==> src/rtl/pdm_pkg.sv <==
// Shared constants and helpers for the PDM microphone peripheral.
package pdm_pkg;

    // PCM sample width produced by the CIC3 decimator.
    localparam int unsigned PCM_W              = 16;
    // Default number of buffered PCM samples.
    localparam int unsigned FIFO_DEPTH_DEFAULT = 8;

    // Bus register offsets of the peripheral.
    localparam logic [7:0] REG_PCM_DATA    = 8'h08;
    localparam logic [7:0] REG_FIFO_STATUS = 8'h10;
    localparam logic [7:0] REG_WATERMARK   = 8'h14;

    // Pointer width for a power-of-two FIFO depth.
    function automatic int unsigned ptr_width(input int unsigned depth);
        return $clog2(depth);
    endfunction

endpackage

==> src/rtl/pdm_fifo_mem.sv <==
// DEPTH x DATA_W register file: one synchronous write port, one asynchronous read port.
module pdm_fifo_mem
    import pdm_pkg::*;
#(
    parameter int unsigned DATA_W = PCM_W,
    parameter int unsigned DEPTH  = FIFO_DEPTH_DEFAULT,
    parameter int unsigned ADDR_W = ptr_width(DEPTH)
) (
    input  logic              clk,
    input  logic              we,
    input  logic [ADDR_W-1:0] waddr,
    input  logic [DATA_W-1:0] wdata,
    input  logic [ADDR_W-1:0] raddr,
    output logic [DATA_W-1:0] rdata
);

    logic [DATA_W-1:0] mem [DEPTH];

    // Write port; contents are deliberately not reset.
    always_ff @(posedge clk) begin
        if (we) begin
            mem[waddr] <= wdata;
        end
    end

    assign rdata = mem[raddr];

endmodule

==> src/rtl/pdm_pcm_fifo.sv <==
// PCM sample FIFO between the decimator and the bus-facing PCM register, with fill
// level, watermark interrupt and sticky overflow flag.
module pdm_pcm_fifo
    import pdm_pkg::*;
#(
    parameter int unsigned DATA_W = PCM_W,
    parameter int unsigned DEPTH  = FIFO_DEPTH_DEFAULT,
    parameter int unsigned ADDR_W = ptr_width(DEPTH)
) (
    input  logic              clk,
    input  logic              rst_n,
    input  logic [DATA_W-1:0] in_data,
    input  logic              in_valid,
    input  logic              pop,
    input  logic              clear,
    input  logic [ADDR_W:0]   watermark,
    output logic [DATA_W-1:0] out_data,
    output logic              out_valid,
    output logic [ADDR_W:0]   level,
    output logic              full,
    output logic              overflow,
    output logic              wm_irq
);

    localparam int unsigned LVL_W   = ADDR_W + 1;
    localparam logic [LVL_W-1:0] DEPTH_LVL = LVL_W'(DEPTH);

    logic [ADDR_W-1:0] wr_ptr_q, wr_ptr_d;
    logic [ADDR_W-1:0] rd_ptr_q, rd_ptr_d;
    logic [LVL_W-1:0]  level_q, level_d;
    logic              overflow_q, overflow_d;
    logic              wm_irq_q, wm_irq_d;
    logic              push_ok, pop_ok;
    logic [DATA_W-1:0] rd_data;

    assign out_valid = (level_q != '0);
    assign full      = (level_q == DEPTH_LVL);

    // A full FIFO still accepts a push when the same cycle frees a slot.
    assign pop_ok  = pop && out_valid && !clear;
    assign push_ok = in_valid && (!full || pop_ok) && !clear;

    // Next-state for pointers, level, overflow and watermark interrupt.
    always_comb begin
        wr_ptr_d   = wr_ptr_q;
        rd_ptr_d   = rd_ptr_q;
        level_d    = level_q;
        overflow_d = overflow_q;
        if (clear) begin
            wr_ptr_d   = '0;
            rd_ptr_d   = '0;
            level_d    = '0;
            overflow_d = 1'b0;
        end else begin
            if (push_ok) begin
                wr_ptr_d = wr_ptr_q + ADDR_W'(1);
            end
            if (pop_ok) begin
                rd_ptr_d = rd_ptr_q + ADDR_W'(1);
            end
            level_d = level_q + LVL_W'(push_ok) - LVL_W'(pop_ok);
            if (in_valid && !push_ok) begin
                overflow_d = 1'b1;
            end
        end
        // Registered so the interrupt moves on the same edge as level.
        wm_irq_d = (watermark != '0) && (level_d >= watermark);
    end

    // State registers with synchronous active-low reset.
    always_ff @(posedge clk) begin
        if (!rst_n) begin
            wr_ptr_q   <= '0;
            rd_ptr_q   <= '0;
            level_q    <= '0;
            overflow_q <= 1'b0;
            wm_irq_q   <= 1'b0;
        end else begin
            wr_ptr_q   <= wr_ptr_d;
            rd_ptr_q   <= rd_ptr_d;
            level_q    <= level_d;
            overflow_q <= overflow_d;
            wm_irq_q   <= wm_irq_d;
        end
    end

    pdm_fifo_mem #(
        .DATA_W (DATA_W),
        .DEPTH  (DEPTH),
        .ADDR_W (ADDR_W)
    ) u_mem (
        .clk   (clk),
        .we    (push_ok),
        .waddr (wr_ptr_q),
        .wdata (in_data),
        .raddr (rd_ptr_q),
        .rdata (rd_data)
    );

    assign out_data = out_valid ? rd_data : '0;
    assign level    = level_q;
    assign overflow = overflow_q;
    assign wm_irq   = wm_irq_q;

endmodule

==> config.mk <==
export PLATFORM = ihp-sg13g2
export DESIGN_NAME = pdm_pcm_fifo
export DESIGN_NICKNAME = d
export VERILOG_FILES = /design/src/rtl/pdm_pkg.sv /design/src/rtl/pdm_fifo_mem.sv /design/src/rtl/pdm_pcm_fifo.sv
export SDC_FILE = /design/constraint.sdc
export NUM_CORES = 1
export LEC_CHECK = 0
export BUFFER_PORTS_ARGS = -buffer_cell sg13g2_buf_2
export CORE_MARGIN = 20
export CORE_UTILIZATION = 54
export CTS_CLUSTER_SIZE = 7
export DETAILED_ROUTE_END_ITERATION = 8
export PLACE_DENSITY = 0.75
export SLEW_MARGIN = 5
export SYNTH_ARGS = -nofsm -noshare
export SYNTH_HDL_FRONTEND = slang
export SYNTH_SLANG_ARGS = --single-unit
==> constraint.sdc <==
create_clock -name clk -period 2 [get_ports clk]
set_input_delay 0.2 -clock clk [delete_from_list [all_inputs] [get_ports clk]]
set_output_delay 0.2 -clock clk [all_outputs]
set_load 0.005 [all_outputs]
* Word level (Yosys, flattened, before mapping) *
Memories as Yosys holds them, arrays and structs flattened. A register that Yosys moved wholly into a read port is not among the register bits.
Cells that the tools add are included.

word-level totals
  bits in registers = 12
  RAM bits = 128
  input port bits = 25
  output and inout bits = 24
  logic and storage cells = 32
  memories = 1

memory list
  name       words  width  read ports  clocked after memory_dff  wr ports  line                text
  u_mem.mem  8      16     1           1                         1         pdm_fifo_mem.sv:17  logic [DATA_W-1:0] mem [DEPTH];

operators by class
  add/sub/neg operators = 4
  order comparisons = 1
  equality and inequality tests = 1
  mux-type cells = 6
  bitwise operators = 1
  reduce and logical (&&, ||, !) cells = 13

operators by type and width
  kind                                                            number
  16-bit 2-to-1 mux                                               1
  4-bit nonzero test                                              2
  3-bit by 1-bit adder with 3-bit output (second input constant)  2
  1-bit logical AND                                               6
  3-bit 2-to-1 mux                                                2
  4-bit by 1-bit adder with 4-bit output                          1
  4-bit equality test (second input constant)                     1
  4-bit greater-or-equal comparator                               1
  4-bit 2-to-1 mux                                                1
  4-bit by 1-bit subtractor with 4-bit output                     1
  1-bit logical NOT                                               3
  1-bit 2-to-1 mux                                                2
  2-bit OR reduction                                              1
  1-bit logical OR                                                1
  1-bit inverter                                                  1

* Logic depth before layout (Yosys ltp) *
Gate-level depths: netlist (run 1).

  word-level depth = 11
  depth in mapped cells = 10
  mapped depth without buffers = 6

* Modules after synthesis *
From an unflattened synthesis (run 1), not the netlist that was laid out.

second synthesis, totals
  cells, all modules = 480
  area, all modules = 12531.9 um^2

by module, submodules not included
  module        instances  cells each  area each (um^2)  seq. area each (um^2)
  pdm_fifo_mem  1          361         10888.2           6270.6
  pdm_pcm_fifo  1          119         1643.7            587.9

* Least setup slack after synthesis (run 1) *
Ideal clock, no wire load.

  path type = reg-to-reg
  from = register level_q[0], in the netlist level[0]
  to = memory u_mem.mem[2][12] (netlist bit)
  setup time = 0.122 ns
  arrival = 1.183 ns
  required time = 1.878 ns
  setup slack = 0.695 ns
  stages on the path, launching flop included = 11
  path buffers = 4
  clock period less this slack = 1.305 ns
  cell sequence = dfrbpq_1 > buf_16 > nand2b_2 > nor3_2 > nor2b_2 > or3_1 > buf_8 > nor3_2 > buf_8 > buf_16 > mux2_1

between the ends
  elaborated cells between the ends (all ways) = 10
  classes of those cells = eq/ne (1); mux (2); reduce/logical (7)

RTL lines
  element                                 line                text
  from (decl)                             pdm_pcm_fifo.sv:30  logic [LVL_W-1:0] level_q, level_d;
  from (signal assigned)                  pdm_pcm_fifo.sv:81  level_q <= level_d;
  4-bit equality test                     pdm_pcm_fifo.sv:37  assign full = (level_q == DEPTH_LVL);
  net full                                pdm_pcm_fifo.sv:20  output logic full,
  1-bit logical NOT                       pdm_pcm_fifo.sv:41  assign push_ok = in_valid && (!full || pop_ok) && !clear;
  1-bit logical OR                        pdm_pcm_fifo.sv:41
  1-bit logical AND (2 in series)         pdm_pcm_fifo.sv:41
  1-bit 2-to-1 mux                        pdm_fifo_mem.sv:21  if (we) begin
  1-bit 2-to-1 mux (not written as such)  pdm_fifo_mem.sv:22  mem[waddr] <= wdata;
  to (decl)                               pdm_fifo_mem.sv:17

The timed path passes the listed nets, and every way through them passes these cells.

==> results_dict.tcl, run 1 <==
set metrics [dict create \
    routedWlPerCell_um 27.8 \
    initialDrtViolationCount 211 \
    path_cells "buf_8, buf_2, mux4_1, nand2b_1, a21oi_1, buf_2" \
    crit_slowest_cell "dfrbpq_1" \
    worstRegToRegCells 7 \
    final_nets 746 \
    grt_setup_unrepaired "no" \
    grt_pass1_wl_mm 32.0 \
    violations "fanout limit" \
    slew_headroom 0.860 \
    cts_tree "built" \
    total_power_w 0.00793 \
    drv_cap 0 \
    cts.sinks 143 \
    cts_buffers 49 \
    power_density_nw_per_um2 520 \
    n_fill_cell 1039 \
    cts_setup_buffers 0 \
    cts_hold_buf 0 \
    clock_latency_ns 0.37 \
    crit_type "flip-flop to primary output" \
    drc 0 \
    wl_mm 20.4 \
    vias_per_cell 5.75 \
    p_leak_nw 612 \
    cts_buffer_depth 3 \
    seq_area_frac_synth 0.547 \
    place.gp.congestion 0.491 \
    crit_path_max_fanout 8 \
    outcome "finished, violations left" \
    grt_use_total 0.0760 \
    cts-root-buf "buf_8" \
    ant_nets 0 \
    worstSetupStartpointType "flip-flop" \
    drv_fanout 1 \
    route.metal3.wl_mm 9.25 \
    path_clk_slew_ns 0.03 \
    crit_path_frequent_cell "buf_2" \
    irDropWorstVdd_uv 7310 \
    initial_core_util 0.551 \
    tightest_slew_ns 0.351 \
    die_width_um 194 \
    dieArea_um2 37600 \
    antenna_found_initial 0 \
    post_cts_resize_count 0 \
    finalCritPeriodShare 0.900 \
    finClkSkew_ns 0.00502 \
    hold_depth 2 \
    overflow 0 \
    drive_gt1_frac 0.162 \
    dr_wl_metal4_um 187 \
    drtPass1Iterations 4 \
    r2r_slack_ns 0.44 \
    diodes 0 \
    period_minus_slack_ns 1.80 \
    num_io_pins 49 \
    syn_area_per_cell_um2 25.7 \
    regArea_um2 7010 \
    htreeDepth 5 \
    synth_cells 498 \
    io_buffers 48 \
    end_kind "primary output" \
    die_y_um 194 \
    grt_pass1_vias 4739 \
    synth_warnings 1 \
    final_hold_viol_count 0 \
    drt-metal2-wl_mm 10.9 \
    place_hpwl_mm 14.7 \
    ys_types 33 \
    grt_max_degree 17 \
    coreArea_um2 23200 \
    syn_area_um2 12800 \
    syn2layout_area_growth_pct 19.0 \
    synth-main-ff-cell "dfrbpq_1" \
    setup_violations 0 \
    multi_input_area_um2 4830 \
    required_ns 1.80 \
    setup_tns_ns 0 \
    fmax_mhz 556 \
    cpPeakStageDelay_ns 0.31 \
    synth-seq-cells 143 \
    taps 0 \
    crit_arrival_ns 1.60 \
    hp-class "primary input to flip-flop" \
    via_count 4219 \
    rows 40 \
    drv_slew 0 \
]
[per-layer routing]
metal | track usage | share of wire | up-vias
Metal5 | 0 | 0.00069 | -
Metal4 | 0 | 0.0092 | 2
Metal3 | 0.126 | 0.45 | 44
Metal2 | 0.184 | 0.54 | 1930
Metal1 | - | - | 2243
[flip-flops by register name, summed over array words and instances, names as in the netlist, named ones only]
register   cells
level          4
overflow       1
rd_ptr_q       3
u_mem.mem    128
wm_irq         1
wr_ptr_q       3
[cells by family after synthesis]
group	count (synthesis)	synth area share
DFF	143	0.547
AOI/OAI and AO/OA	34	0.0269
and+or+nand+nor	92	0.0665
xor gates and xnor gates	5	0.00567
muxes	160	0.278
other	1	0.000567
buffers and inverters	63	0.0755
[Yosys cell counts, drive strengths merged (2+ instances only)]
cell type / count / share of area
nor4: 4 / 0.0034
mux4: 32 / 0.095
xor2: 2 / 0.0023
nand3b: 2 / 0.0020
inv: 9 / 0.0040
buf: 54 / 0.072
and2: 2 / 0.0014
nand2b: 21 / 0.015
nand2: 21 / 0.012
or3: 2 / 0.0020
a21oi: 22 / 0.016
a221oi: 4 / 0.0045
nor2b: 7 / 0.0052
dfrbpq: 143 / 0.55
xnor2: 3 / 0.0034
nand3: 4 / 0.0028
a21o: 4 / 0.0040
mux2: 128 / 0.18
o21ai: 4 / 0.0028
nor2: 14 / 0.0079
nor3: 13 / 0.013
[final cells by class]
class                      instances  area share
tie                              143      0.0681
multi-input combinational        291       0.317
inverter                           9     0.00333
clock inverter                    15     0.00536
clock buffer                      49      0.0987
timing repair buffer              84      0.0473
sequential                       143       0.460
[cell usage in the layout, fill, tap and decap left out, types with 21 or more instances in the layout]
cell,count
a21oi_1,22
buf_1,31
buf_2,52
buf_8,34
dfrbpq_1,143
inv_1,23
mux2_1,121
mux4_1,32
nand2_1,21
tiehi,143
[critical path, delay by kind of cell (launching register included)]
family,cells,cell delay [ns]
AOI/OAI and AO/OA,1,0.08
buffers and inverters,3,0.49
DFF,1,0.31
muxes,1,0.29
and+or+nand+nor,1,0.06
[per-stage QoR]
step                       util  worst slack [ns]  area (um^2)  cells  hold slack (ns)
final                     0.656             0.201        15200    734           0.0839
after floorplan               -             0.695        13800    640            0.269
after CTS                 0.655            0.0463        15200    734           0.0555
after detailed placement  0.587             0.454        13600    670            0.281
after global placement    0.587             0.427        13600    670            0.305
after global routing      0.656             0.110        15200    734           0.0603
[power by group]
group / total (W) / internal [W] / switching (W)
combinational: 0.000333 / 0.000189 / 0.000144
sequential: 0.00417 / 0.00410 / 0.0000646
clock: 0.00342 / 0.00239 / 0.00103
[final timing paths]
check                                start               end
worst min register to register    overflow          overflow
worst min-delay path            in_data[2]   u_mem.mem[6][2]
worst max register to register    level[0]  u_mem.mem[4][10]
worst max-delay path             flip-flop       out_data[7]
Note: power is estimated with default switching activity, not from simulation.
==> run 2: changes to the inputs <==
--- a/config.mk
+++ b/config.mk
@@ -7,10 +7,9 @@
 export LEC_CHECK = 0
 export BUFFER_PORTS_ARGS = -buffer_cell sg13g2_buf_2
 export CORE_MARGIN = 20
-export CORE_UTILIZATION = 54
+export CORE_UTILIZATION = 38
 export CTS_CLUSTER_SIZE = 7
 export DETAILED_ROUTE_END_ITERATION = 8
-export PLACE_DENSITY = 0.75
 export SLEW_MARGIN = 5
 export SYNTH_ARGS = -nofsm -noshare
 export SYNTH_HDL_FRONTEND = slang
==> results_dict.tcl, run 2 (synthesized netlist as in run 1, its figures left out) <==
set metrics [dict create \
    p_leak_nw 1180 \
    finClkSkew_ns 0.00567 \
    end_kind "primary output" \
    crit_path_max_fanout 8 \
    r2r_slack_ns 0.42 \
    wl_mm 22.3 \
    drive_gt1_frac 0.169 \
    io_buffers 48 \
    dieArea_um2 50000 \
    post_cts_resize_count 0 \
    largest_reg_flops 128 \
    cts_buffers 49 \
    place_hpwl_mm 15.8 \
    slew_headroom 0.850 \
    hold_depth 3 \
    final_nets 750 \
    finalCritPeriodShare 0.895 \
    setup_violations 0 \
    layout_common_cells "143 x dfrbpq_1, 143 x tiehi, 121 x mux2_1" \
    drc 0 \
    cpPeakStageDelay_ns 0.40 \
    antenna_found_initial 0 \
    cts-root-buf "buf_8" \
    diodes 0 \
    path_cells "buf_2, mux4_1, nand2b_1, a21oi_1, buf_2" \
    path_clk_slew_ns 0.03 \
    clock_latency_ns 0.37 \
    rows 47 \
    grt_pass1_wl_mm 34.1 \
    via_count 4294 \
    hp-class "primary input to flip-flop" \
    initial_core_util 0.393 \
    worstSetupStartpointType "flip-flop" \
    worstRegToRegCells 7 \
    crit_slowest_cell "dfrbpq_1" \
    die_y_um 224 \
    vias_per_cell 5.82 \
    syn2layout_area_growth_pct 19.2 \
    initialDrtViolationCount 177 \
    worstHoldStart "rst_n" \
    drtPass1Iterations 4 \
    overflow 0 \
    htreeDepth 5 \
    crit_type "flip-flop to primary output" \
    r2r_start "level[0]" \
    drv_slew 0 \
    power_density_nw_per_um2 521 \
    place.gp.congestion 0.504 \
    tightest_slew_ns 0.377 \
    cts.sinks 143 \
    coreArea_um2 32600 \
    grt_pass1_vias 4653 \
    num_io_pins 49 \
    hold_ws_ns 0.0804 \
    timing.rr.end "u_mem.mem[3][0]" \
    final_hold_viol_count 0 \
    irDropWorstVdd_uv 4200 \
    cts_hold_buf 0 \
    grt_setup_unrepaired "no" \
    cts_setup_buffers 0 \
    period_minus_slack_ns 1.79 \
    fmax_mhz 559 \
    violations "fanout limit" \
    die_width_um 224 \
    grt_use_total 0.0598 \
    outcome "finished, violations left" \
    required_ns 1.80 \
    holdPathEnd "level[1]" \
    crit_path_frequent_cell "buf_2" \
    ant_nets 0 \
    grt_max_degree 17 \
    crit_arrival_ns 1.59 \
    drv_cap 0 \
    setup_tns_ns 0 \
    drv_fanout 1 \
    cts_buffer_depth 3 \
    regMostFlops "u_mem.mem" \
    cts_tree "built" \
    taps 0 \
    routedWlPerCell_um 30.2 \
]
run 2: changes by cell type in the layout (fill, tap and decap cells not counted), sizes merged:
cell,previous run,this run
buf,133,137
run 2: worst max-delay path by stage:
| stage | end | slack (ns) | depth (start not counted) |
|---|---|---|---|
| floorplan | u_mem.mem[2][12] | 0.69 | 10 |
| global placement | u_mem.mem[3][1] | 0.50 | 7 |
| detailed placement | u_mem.mem[3][0] | 0.42 | 7 |
| CTS | out_data[12] | 0.16 | 5 |
| global route | out_data[12] | 0.1 | 5 |
| finish | out_data[12] | 0.21 | 5 |
run 2: power by group:
group          total [W]  internal, W  switching, W
registers        0.00417      0.00410     0.0000658
clock network    0.00345      0.00239       0.00106
logic           0.000334     0.000189      0.000144
run 2: through the flow:
stage                     worst slack [ns]  instance area (um^2)  std cells  power (W)   util
final                                0.211                 15300        738    0.00796  0.469
after global routing                0.0971                 15300        738    0.00817  0.469
after CTS                            0.163                 15300        738    0.00797  0.469
after detailed placement             0.425                 13700        674    0.00453  0.420
after global placement               0.501                 13700        674    0.00451  0.420
after floorplan                      0.695                 13800        640    0.00445      -
run 2: worst max-delay path, delay by kind of cell, from the launching register on:
| family | cells | cell delay, ns |
|---|---|---|
| AO/OA/AOI/OAI | 1 | 0.07 |
| multiplexers | 1 | 0.31 |
| buffers and inverters | 2 | 0.39 |
| AND/OR/NAND/NOR | 1 | 0.05 |
| flip-flops | 1 | 0.40 |
run 2: layer usage:
| layer | up-vias | wire length, um | part of all wire | track usage |
|---|---|---|---|---|
| Metal5 | - | 0 | 0 | 0 |
| Metal2 | 1984 | 11800 | 0.53 | 0.142 |
| Metal1 | 2254 | - | - | - |
| Metal4 | 0 | 387 | 0.017 | 0.00148 |
| Metal3 | 56 | 10100 | 0.45 | 0.100 |
run 2: layout make-up:
type | instances | area, um^2
Sequential cell | 143 | 7010
Multi-Input combinational cell | 291 | 4820
Tie cell | 143 | 1040
Inverter | 9 | 50.8
Fill cell | 1821 | 17300
Clock buffer | 49 | 1500
Timing Repair Buffer | 88 | 764
Clock inverter | 15 | 81.6
